$ cat config.mk
export PLATFORM = ihp-sg13g2
export DESIGN_NAME = present_cipher_core_flat
export DESIGN_NICKNAME = d
export VERILOG_FILES = /design/src/rtl/present_cipher_core_pkg.sv /design/src/rtl/present_cipher_core_if.sv /design/src/rtl/present_cipher_core_key_sched.sv /design/src/rtl/present_cipher_core.sv /design/src/flat_wrapper.sv
export SDC_FILE = /design/constraint.sdc
export NUM_CORES = 1
export LEC_CHECK = 0
export BUFFER_PORTS_ARGS = -buffer_cell sg13g2_buf_2
export CORE_MARGIN = 18
export CORE_UTILIZATION = 40
export DETAILED_ROUTE_END_ITERATION = 12
export GPL_TIMING_DRIVEN = 0
export PLACE_DENSITY = 0.59
export SYNTH_ARGS = -nofsm -noshare
export SYNTH_HDL_FRONTEND = slang
export SYNTH_SLANG_ARGS = --single-unit
$ cat constraint.sdc
create_clock -name clk -period 5.15 [get_ports clk]
set_clock_uncertainty 0.1 [all_clocks]
set_input_delay 0.2575 -clock clk [delete_from_list [all_inputs] [get_ports clk]]
set_output_delay 0.2575 -clock clk [all_outputs]
set_load 0.01 [all_outputs]
$ cat src/rtl/present_cipher_core_pkg.sv
// PRESENT cipher shared definitions: S-boxes, bit permutation, FSM encoding.
// Latency: n/a (constants and combinational helper functions only).
// Backpressure: n/a.
package present_pkg;

   typedef enum logic [2:0] {
      ST_IDLE,
      ST_KEYEXP,
      ST_ENC,
      ST_DEC,
      ST_DONE
   } fsm_t;

   // Nibble n of each constant is the S-box output for input n.
   localparam logic [63:0] SBOX     = 64'h2174_8FE3_DA09_B65C;
   localparam logic [63:0] INV_SBOX = 64'hA970_364B_D21C_8FE5;

   // Low bit of the 5-bit window that absorbs the round counter.
   localparam int KEY_XOR_LSB_80  = 15;
   localparam int KEY_XOR_LSB_128 = 62;

   function automatic int key_xor_lsb(input int key_w);
      return (key_w == 128) ? KEY_XOR_LSB_128 : KEY_XOR_LSB_80;
   endfunction

   function automatic logic [3:0] sbox(input logic [3:0] x);
      return SBOX[{x, 2'b00} +: 4];
   endfunction

   function automatic logic [3:0] inv_sbox(input logic [3:0] x);
      return INV_SBOX[{x, 2'b00} +: 4];
   endfunction

   function automatic logic [63:0] s_layer(input logic [63:0] x);
      logic [63:0] y;
      y = '0;
      for (int n = 0; n < 16; n++) begin
         y[4*n +: 4] = sbox(x[4*n +: 4]);
      end
      return y;
   endfunction

   function automatic logic [63:0] inv_s_layer(input logic [63:0] x);
      logic [63:0] y;
      y = '0;
      for (int n = 0; n < 16; n++) begin
         y[4*n +: 4] = inv_sbox(x[4*n +: 4]);
      end
      return y;
   endfunction

   // Bit j lands on (16*j) mod 63; bit 63 is a fixed point.
   function automatic logic [63:0] p_layer(input logic [63:0] x);
      logic [63:0] y;
      y = '0;
      for (int j = 0; j < 63; j++) begin
         y[(16*j) % 63] = x[j];
      end
      y[63] = x[63];
      return y;
   endfunction

   function automatic logic [63:0] inv_p_layer(input logic [63:0] x);
      logic [63:0] y;
      y = '0;
      for (int j = 0; j < 63; j++) begin
         y[j] = x[(16*j) % 63];
      end
      y[63] = x[63];
      return y;
   endfunction

endpackage

$ cat src/rtl/present_cipher_core_if.sv
// Request/result handshake bundle for the PRESENT core (ready/valid both sides).
// Latency: n/a (wires only).
// Backpressure: in_ready gates requests, out_ready holds the result in place.
interface present_cipher_core_if #(
   parameter int KEY_W = 80
);
   logic             in_valid;
   logic             in_ready;
   logic             in_decrypt;
   logic [63:0]      in_data;
   logic [KEY_W-1:0] key;
   logic             out_valid;
   logic             out_ready;
   logic [63:0]      out_data;
   logic             busy;

   // Requester / result consumer side.
   modport master (
      output in_valid, in_decrypt, in_data, key, out_ready,
      input  in_ready, out_valid, out_data, busy
   );

   // Cipher core side.
   modport slave (
      input  in_valid, in_decrypt, in_data, key, out_ready,
      output in_ready, out_valid, out_data, busy
   );
endinterface

$ cat src/rtl/present_cipher_core_key_sched.sv
// PRESENT key schedule step, forward or inverse, for 80- or 128-bit keys.
// Latency: combinational. Ports: key in, round counter in, inverse select, next_key out.
// Backpressure: n/a.
module present_key_sched
   import present_pkg::*;
#(
   parameter int KEY_W = 80
) (
   input  logic [KEY_W-1:0] key,
   input  logic [4:0]       round,
   input  logic             inverse,
   output logic [KEY_W-1:0] next_key
);

   localparam int XLSB = key_xor_lsb(KEY_W);

   logic [KEY_W-1:0] fwd;
   logic [KEY_W-1:0] bx;
   logic [KEY_W-1:0] bwd;

   always_comb begin
      // Forward: rotate left 61, substitute top nibble(s), fold in counter.
      fwd = {key[KEY_W-62:0], key[KEY_W-1:KEY_W-61]};
      fwd[KEY_W-1 -: 4] = sbox(fwd[KEY_W-1 -: 4]);
      if (KEY_W == 128) begin
         fwd[KEY_W-5 -: 4] = sbox(fwd[KEY_W-5 -: 4]);
      end
      fwd[XLSB +: 5] = fwd[XLSB +: 5] ^ round;

      // Inverse: same steps undone in reverse order, ending in rotate right 61.
      bx = key;
      bx[XLSB +: 5] = bx[XLSB +: 5] ^ round;
      bx[KEY_W-1 -: 4] = inv_sbox(bx[KEY_W-1 -: 4]);
      if (KEY_W == 128) begin
         bx[KEY_W-5 -: 4] = inv_sbox(bx[KEY_W-5 -: 4]);
      end
      bwd = {bx[60:0], bx[KEY_W-1:61]};

      next_key = inverse ? bwd : fwd;
   end

endmodule

$ cat src/rtl/present_cipher_core.sv
// Iterative PRESENT engine, 64-bit block, 80/128-bit key, encrypt or decrypt per block.
// Latency: result valid 31 edges (encrypt) or 62 edges (decrypt) after the accept edge.
// Backpressure: one block in flight; in_ready only in IDLE, result held until out_ready.
// Ports: clk, rst (async, active high), bus (slave modport of present_cipher_core_if).
module present_cipher_core
   import present_pkg::*;
#(
   parameter int KEY_W  = 80,
   parameter int ROUNDS = 31
) (
   input  logic                  clk,
   input  logic                  rst,
   present_cipher_core_if.slave  bus
);

   if (!(KEY_W == 80 || KEY_W == 128)) begin : g_bad_key_w
      $error("present_cipher_core: KEY_W must be 80 or 128");
   end
   if (ROUNDS < 1 || ROUNDS > 31) begin : g_bad_rounds
      $error("present_cipher_core: ROUNDS must be within 1..31");
   end

   localparam logic [4:0] LAST_ROUND = 5'(ROUNDS);

   fsm_t             fsm;
   logic [63:0]      state_q;
   logic [KEY_W-1:0] key_q;
   logic [4:0]       cnt_q;
   logic [63:0]      out_data_q;
   logic             out_valid_q;
   logic             busy_q;

   logic [KEY_W-1:0] ks_next;
   logic             ks_inverse;
   logic [63:0]      round_key;
   logic [63:0]      ks_next_top;
   logic [63:0]      enc_next;
   logic [63:0]      dec_next;
   logic             last_round;

   // Only the DEC walk runs the schedule backwards; KEYEXP and ENC go forward.
   assign ks_inverse = (fsm == ST_DEC);

   present_key_sched #(
      .KEY_W (KEY_W)
   ) u_key_sched (
      .key      (key_q),
      .round    (cnt_q),
      .inverse  (ks_inverse),
      .next_key (ks_next)
   );

   assign round_key   = key_q[KEY_W-1 -: 64];
   assign ks_next_top = ks_next[KEY_W-1 -: 64];
   assign enc_next    = p_layer(s_layer(state_q ^ round_key));
   // In DEC, ks_next is K(r) recovered from K(r+1) held in key_q.
   assign dec_next    = inv_s_layer(inv_p_layer(state_q)) ^ ks_next_top;
   assign last_round  = (cnt_q == LAST_ROUND);

   assign bus.in_ready  = (fsm == ST_IDLE);
   assign bus.out_valid = out_valid_q;
   assign bus.out_data  = out_data_q;
   assign bus.busy      = busy_q;

   always_ff @(posedge clk or posedge rst) begin
      if (rst) begin
         fsm         <= ST_IDLE;
         state_q     <= '0;
         key_q       <= '0;
         cnt_q       <= '0;
         out_data_q  <= '0;
         out_valid_q <= 1'b0;
         busy_q      <= 1'b0;
      end else begin
         case (fsm)
            ST_IDLE: begin
               if (bus.in_valid) begin
                  key_q   <= bus.key;
                  cnt_q   <= 5'd1;
                  state_q <= bus.in_data;
                  busy_q  <= 1'b1;
                  fsm     <= bus.in_decrypt ? ST_KEYEXP : ST_ENC;
               end
            end

            ST_ENC: begin
               state_q <= enc_next;
               key_q   <= ks_next;
               cnt_q   <= cnt_q + 5'd1;
               if (last_round) begin
                  // Final whitening with K(ROUNDS+1), which is ks_next here.
                  out_data_q  <= enc_next ^ ks_next_top;
                  out_valid_q <= 1'b1;
                  fsm         <= ST_DONE;
               end
            end

            ST_KEYEXP: begin
               // Run the schedule forward to K(ROUNDS+1) before decrypting.
               key_q <= ks_next;
               if (last_round) begin
                  state_q <= state_q ^ ks_next_top;
                  cnt_q   <= LAST_ROUND;
                  fsm     <= ST_DEC;
               end else begin
                  cnt_q <= cnt_q + 5'd1;
               end
            end

            ST_DEC: begin
               state_q <= dec_next;
               key_q   <= ks_next;
               cnt_q   <= cnt_q - 5'd1;
               if (cnt_q == 5'd1) begin
                  out_data_q  <= dec_next;
                  out_valid_q <= 1'b1;
                  fsm         <= ST_DONE;
               end
            end

            ST_DONE: begin
               if (bus.out_ready) begin
                  out_valid_q <= 1'b0;
                  busy_q      <= 1'b0;
                  fsm         <= ST_IDLE;
               end
            end

            default: begin
               fsm <= ST_IDLE;
            end
         endcase
      end
   end

endmodule

$ cat src/flat_wrapper.sv
// flat-port wrapper written by rule: the top's interface ports become plain ports
module present_cipher_core_flat import present_pkg::*;
#(
   parameter int KEY_W  = 80,
   parameter int ROUNDS = 31
)
  (clk, rst, bus_in_valid, bus_in_decrypt, bus_in_data, bus_key, bus_out_ready, bus_in_ready, bus_out_valid, bus_out_data, bus_busy);
  present_cipher_core_if #(.KEY_W(KEY_W)) bus_i ();
  input  logic clk;
  input  logic rst;
  input wire logic [$bits(bus_i.in_valid)-1:0] bus_in_valid;
  input wire logic [$bits(bus_i.in_decrypt)-1:0] bus_in_decrypt;
  input wire logic [$bits(bus_i.in_data)-1:0] bus_in_data;
  input wire logic [$bits(bus_i.key)-1:0] bus_key;
  input wire logic [$bits(bus_i.out_ready)-1:0] bus_out_ready;
  output wire logic [$bits(bus_i.in_ready)-1:0] bus_in_ready;
  output wire logic [$bits(bus_i.out_valid)-1:0] bus_out_valid;
  output wire logic [$bits(bus_i.out_data)-1:0] bus_out_data;
  output wire logic [$bits(bus_i.busy)-1:0] bus_busy;
  assign bus_i.in_valid = bus_in_valid;
  assign bus_i.in_decrypt = bus_in_decrypt;
  assign bus_i.in_data = bus_in_data;
  assign bus_i.key = bus_key;
  assign bus_i.out_ready = bus_out_ready;
  assign bus_in_ready = bus_i.in_ready;
  assign bus_out_valid = bus_i.out_valid;
  assign bus_out_data = bus_i.out_data;
  assign bus_busy = bus_i.busy;
  present_cipher_core #(.KEY_W(KEY_W), .ROUNDS(ROUNDS)) u_core (.clk(clk), .rst(rst), .bus(bus_i));
endmodule
==> flow_summary.toml, run 1 <==
[placed_design]
gp_congestion = 0.631
detailedPlacementHpwl_mm = 145
preCtsSetupSlack_ps = 2130
placedInstanceArea_um2 = 40400
dpl.cell_count = 3267
port_buffer_count = 214

[timing]
finalCriticalPeriod_ps = 3260
number_of_max_fanout_violations_in_the_final_report = 0
timing_max_transition_violations_final = 0
slew-limit-headroom_pct = 77.3
timing.final.crit_share_pct = 63.3
setup_violations_final = 0
setup-tns-final_ps = 0
worst_slew_pin_slew_ps = 569
setup_slack_ps = 1890
grt_setup_unrepaired = "no"
timing.fmax_mhz = 307
hold_viol = 0

[setup_path]
worst_setup_path_end_kind = "flip-flop"
cp.arrival_ps = 3240
r2r_setup_slack_ps = 1890
critical_path_required_ps = 5130
max_stage_delay_cell_worst_path = "buf_1"
cp_cell_sequence = "buf_2 -> buf_2 -> buf_1 -> buf_2 -> buf_1 -> buf_1 -> buf_1 -> buf_8 -> buf_1 -> o21ai_1 -> o21ai_1"
timing.critical_path.mode_cell = "buf_1"
rr_endpoint = "u_core.state_q[24]"
slowest_delay_ps = 450
reg2reg_from = "u_core.fsm[2]"
critical_path_class = "flip-flop to flip-flop"
crit_path_max_fanout = 8
worst_r2r_path_depth = 11
setup.worst_path.start_class = "flip-flop"

[global_route]
grt_remaining_overflow = 0
pin_count_of_the_biggest_net_entering_global_routing = 9
wire_length_of_the_first_global_routing_pass_mm = 230
grt_pass1_vias = 23200
grt_util_all_layers_pct = 19.7
grt_antenna_before_repair = 2

[drt]
highest_routed_metal_layer = "Metal5"
route.layer.metal2.wl_mm = 60.9
metal3_routed_wl_mm = 75.3
dr_total_vias = 25700
detailedRoute.firstPassIterationCount = 6
detailroute.wirelength.metal4_mm = 34.7
antenna_violating_nets_left = 0
postRouteWirelength_mm = 177
vias_per_cell = 7.80
drt-wirelength-per-cell_um = 53.7
first_iter_violations = 3435
remaining_drc_errors = 0

[yosys]
post_synth_num_cell_types = 35
syn_area_um2 = 36500
ys_ff_latch = 218
yosys.area.top_type = "dfrbpq_1"
syn_inst = 2782
synth_largest_type_area_fraction_pct = 29.3
ys_seq_area_share_pct = 29.3
syn-mean-instance-area_um2 = 13.1
synthesis.yosys.warnings = 1
synthesis.nets = 2931
yosys-top-cells-area = "dfrbpq_1, o21ai_1, xnor2_1, a21oi_1, nand2_1"

[die]
well_tap_count = 0
die-height_um = 338
chipWidth_um = 338
initial_utilization_pct = 40.5
top_level_ports = 216
row_count = 79
placeableCoreArea_um2 = 90000
die_area_um2 = 114000

[clock_tree]
clk_pin_slew_ps = 30
post_cts.resized_instances = 0
clock_root_buffer = "buf_16"
clock_tree_from_tritoncts = "done"
cts_inserted_buffers = 33
cts.repair_timing.setup_buffer_count = 0
ctsHtreeMaxLevel = 2
clock_latency_ps = 280
max_root_sink_buffers = 3
cts.sinks = 218
hold_buffers_post_cts = 0

[finish]
n_antenna_cell = 0
final_design_area_no_fill_um2 = 41900
layout_filler_cell_count = 5606
layout_commonest_cell = "buf_1"
synthToLayoutAreaGrowth_pct = 14.9
layout.cells.non_filler = 3301
layout_common_cells = "buf_1, o21ai_1, buf_2, nand2_1, a21oi_1"
layout.nets = 3451
drive_above_1_share_pct = 13.6

[min_path]
holdCritStartpoint = "bus_in_decrypt"
worst_hold_path.num_cells = 3
timing.hold.worst_endpoint = "u_core.fsm[0]"
hold_path_class = "primary input to flip-flop"

[run]
cap_violations = 0

[run_status]
status = "finished, final reports clean"
==> cells in the mapped netlist (all sizes together) <==
| master | instances |
|---|---|
| or2 | 26 |
| nand4 | 13 |
| a21o | 20 |
| and4 | 3 |
| nand2 | 336 |
| xor2 | 109 |
| nand3b | 22 |
| nor3 | 62 |
| mux2 | 81 |
| nor2 | 165 |
| o21ai | 349 |
| a22oi | 103 |
| or4 | 8 |
| nor2b | 68 |
| buf | 362 |
| nor4 | 26 |
| inv | 48 |
| dfrbpq | 218 |
| nand3 | 46 |
| nand2b | 65 |
| or3 | 17 |
| and2 | 33 |
| and3 | 7 |
| a21oi | 322 |
| xnor2 | 211 |
| a221oi | 62 |
==> registers in the layout (all words and copies together), names as in the netlist <==
name / count
u_core.key_q: 80
u_core.bus.out_data: 64
u_core.state_q: 64
u_core.cnt_q: 5
u_core.fsm: 3
u_core.bus.busy: 1
u_core.bus.out_valid: 1
==> how the worst max path moves through the flow <==
stage	end	slack (ps)	start
global placement	u_core.bus.out_data[43]	-1280	rst
CTS	u_core.state_q[24]	2100	u_core.fsm[2]
detailed placement	u_core.state_q[24]	2130	u_core.fsm[2]
global route	u_core.state_q[24]	1940	u_core.fsm[2]
floorplan	u_core.bus.busy	890	rst
finish	u_core.state_q[24]	1890	u_core.fsm[2]
==> worst max-delay path: cells and delay by family (launching register included) <==
kind	cells	cell delay [ps]
buffers and inverters	9	2490
AO/OA/AOI/OAI	2	300
flip-flops	1	170
==> per-layer routing <==
metal   vias to the layer above  GRT usage (%)
Metal5                        -           1.40
Metal4                      456           8.39
Metal3                     2756           31.0
Metal2                    11800           39.4
Metal1                    10700              -
==> cell type report <==
| cell class | instances | area [µm²] | area share, % |
|---|---|---|---|
| Sequential cell | 218 | 10700 | 25.5 |
| Inverter | 48 | 265 | 0.632 |
| Multi-Input combinational cell | 2154 | 22000 | 52.6 |
| Buffer | 362 | 3490 | 8.33 |
| Timing Repair Buffer | 485 | 3910 | 9.33 |
| Clock buffer | 34 | 1540 | 3.68 |
==> stage by stage <==
stage          util [%]  hold WS, ps
6_report           46.6         76.5
5_1_grt            46.6         60.3
4_1_cts            46.6         30.6
3_5_place_dp       44.8          175
3_3_place_gp       42.7          174
2_1_floorplan         -          187
==> cell families (layout without fill, tap and decap cells) <==
family                    Yosys count  after routing  share of synthesized area [%]
DFF                               218            218                           29.3
buffers and inverters             410            929                           10.3
AOI/OAI and AO/OA                 856            856                           22.9
and+or+nand+nor                   897            897                           20.7
xor gates and xnor gates          320            320                           12.7
muxes                              81             81                           4.03
Power of run 1 is left out: the tool's default activity adds up to more than one toggle a clock period on the data nets, which glitch-free logic cannot reach.
==> run 2, diff against run 1 <==
ABC_AREA = 1   (was unset)
clock period = 3.1 ns   (was 5.15 ns; I/O delays follow)
==> run 2 against run 1 <==
Count of clock-buffer cells in the layout stayed put. Non-clock buffer count is 159 lower. The run now ends with negative setup slack unresolved. Via count is 0.24% lower. Highest routed layer unchanged. Critical path type unchanged. Global-route usage rose by 0.41 points.
==> flow_summary.toml, run 2 <==
[run_status]
status = "complete, but fails checks"
failed_checks = "negative setup slack"

[global_route]
pin_count_of_the_biggest_net_entering_global_routing = 9
grt_remaining_overflow = 0
grt_util_all_layers_pct = 20.1
wire_length_of_the_first_global_routing_pass_mm = 232
grt_antenna_before_repair = 0
grt_pass1_vias = 23300

[die]
well_tap_count = 0
die_area_um2 = 114000
placeableCoreArea_um2 = 89900
top_level_ports = 216
initial_utilization_pct = 40.5
chipWidth_um = 338
die-height_um = 338
row_count = 79

[yosys]
post_synth_num_cell_types = 32
synth_top_flop_cell = "dfrbpq_1"
syn_area_um2 = 36400
synthesis.nets = 3177
syn-mean-instance-area_um2 = 12.0
yosys-top-cells-count = "nand2_1, nor2_1, o21ai_1"
post-synth-top-count-cell = "nand2_1"
syn_inst = 3028
synthesis.yosys.warnings = 1
synth_largest_type_area_fraction_pct = 29.3
yosys.area.top_type = "dfrbpq_1"
yosys-top-cells-area = "dfrbpq_1, nand2_1, o21ai_1, a21oi_1, nor2_1"
ys_seq_area_share_pct = 29.3
ys_ff_latch = 218

[clock_tree]
cts.repair_timing.setup_buffer_count = 0
cts.sinks = 218
clock_tree_from_tritoncts = "done"
clock_latency_ps = 280
clk_pin_slew_ps = 30
clock_root_buffer = "buf_16"
cts_inserted_buffers = 33
max_root_sink_buffers = 3
ctsHtreeMaxLevel = 2

[timing]
number_of_max_fanout_violations_in_the_final_report = 0
grt_setup_unrepaired = "no"
setup_slack_ps = -41.4
finalCriticalPeriod_ps = 3140
slew-limit-headroom_pct = 74.4
timing.final.crit_share_pct = 101
worst_slew_pin_slew_ps = 643
timing_max_transition_violations_final = 0
hold_viol = 0
setup_violations_final = 3
timing.fmax_mhz = 318

[finish]
multi_input_comb_area_um2 = 20500
largest_reg_flops = 80
final_design_area_no_fill_um2 = 41900
drive_above_1_share_pct = 16.3
n_antenna_cell = 0
layout_filler_cell_count = 5720
postLayoutCoreUtil_pct = 46.6
layout_common_cells = "nand2_1, o21ai_1, nor2_1, a21oi_1, buf_2"
area.sequential_um2 = 10700
synthToLayoutAreaGrowth_pct = 15.1
layout.nets = 3642
layout_commonest_cell = "nand2_1"
registers.top_by_ff_count = "u_core.key_q"

[placed_design]
placedInstanceArea_um2 = 39600
detailedPlacementHpwl_mm = 149
gp_congestion = 0.646
port_buffer_count = 215

[drt]
remaining_drc_errors = 0
drt-wirelength-per-cell_um = 51.7
vias_per_cell = 7.36
detailedRoute.firstPassIterationCount = 5
postRouteWirelength_mm = 180
first_iter_violations = 3262
route.layer.metal2.wl_mm = 60.8
metal3_routed_wl_mm = 76.1
dr_total_vias = 25700
antenna_violating_nets_left = 0
detailroute.wirelength.metal4_mm = 34.8

[setup_path]
critical_path_class = "flip-flop to flip-flop"
cp-startpoint = "u_core.fsm[2]"
setup.worst_path.start_class = "flip-flop"
cp.arrival_ps = 3170
reg2reg_from = "u_core.fsm[2]"
worst_setup_path_end_kind = "flip-flop"
critical_path_required_ps = 3130
crit_path_max_fanout = 8

[min_path]
holdCritStartpoint = "bus_key[68]"
hold_path_class = "primary input to flip-flop"

[run]
cap_violations = 0
-- run 2: changes by cell type after synthesis, moves of 43 or more --
| cell | delta |
|---|---|
| buf_1 | -130 |
| nand2_1 | +247 |
| xor2_1 | -49 |
| buf_8 | +43 |
| nor2_1 | +174 |
| a221oi_1 | -60 |
| xnor2_1 | -82 |
| mux2_1 | -81 |
| inv_1 | +221 |
| nand3_1 | +88 |
-- run 2: per-stage QoR --
stage               worst slack (ps)  setup TNS [ps]  std cells  hold slack (ps)
floorplan                        766               0       3028              158
global placement                -557          -84010       3243              179
detailed placement             -1110          -29760       3414              183
CTS                             26.8               0       3492             1.78
global route                  0.0744               0       3492             3.33
finish                         -41.4           -70.5       3492             38.2
-- run 2: routing by layer --
layer | up-vias | share of wire [%] | GRT usage (%)
Metal1 | 10900 | - | -
Metal2 | 11700 | 34 | 37.7
Metal3 | 2609 | 42 | 31.7
Metal4 | 519 | 19 | 9.86
Metal5 | - | 4.9 | 2.32
-- run 2: cell type report --
type	instances	share of cell area (%)
Buffer	258	8.68
Clock buffer	34	3.68
Inverter	286	3.84
Multi-Input combinational cell	2266	48.9
Sequential cell	218	25.5
Timing Repair Buffer	430	9.45
-- run 2: worst paths after layout --
path                                           end  slack (ps)  cells past startpoint
hold reg to reg             u_core.bus.out_data[8]         190                      2
hold / removal                    u_core.key_q[68]          40                      3
setup reg to reg           u_core.bus.out_data[32]         -40                     15
setup / recovery           u_core.bus.out_data[32]         -40                     15
max in group asynchronous          u_core.key_q[2]        1440                      7
min in group asynchronous       u_core.state_q[16]         420                      4
-- run 2: kinds of logic after synthesis --
| logic type | synth area share, % |
|---|---|
| DFF | 29.3 |
| AOI/OAI and AO/OA | 20.4 |
| buffers and inverters | 14.4 |
| xor gates and xnor gates | 7.54 |
| and+or+nand+nor | 28.3 |
-- run 2: what timing repair did --
action | 4_1_cts | 5_1_grt
cloned | 0 | 0
gates resized for setup | 17 | 4
endpoints found under the hold margin | 45 | 0
hold buffers | 44 | 0
endpoints found under the setup margin | 83 | 7
-- run 2: critical path, stage by stage (launching register included) --
cell and delay [ps]:
dfrbpq_1 180, buf_8 80, nor2_2 50, nand2_2 40, buf_8 80, buf_2 230, buf_4 220, buf_2 270
buf_8 160, buf_2 240, buf_4 200, buf_2 220, buf_2 230, buf_2 280, nand4_1 260, a22oi_1 140
Power of run 2 is left out for the same reason.
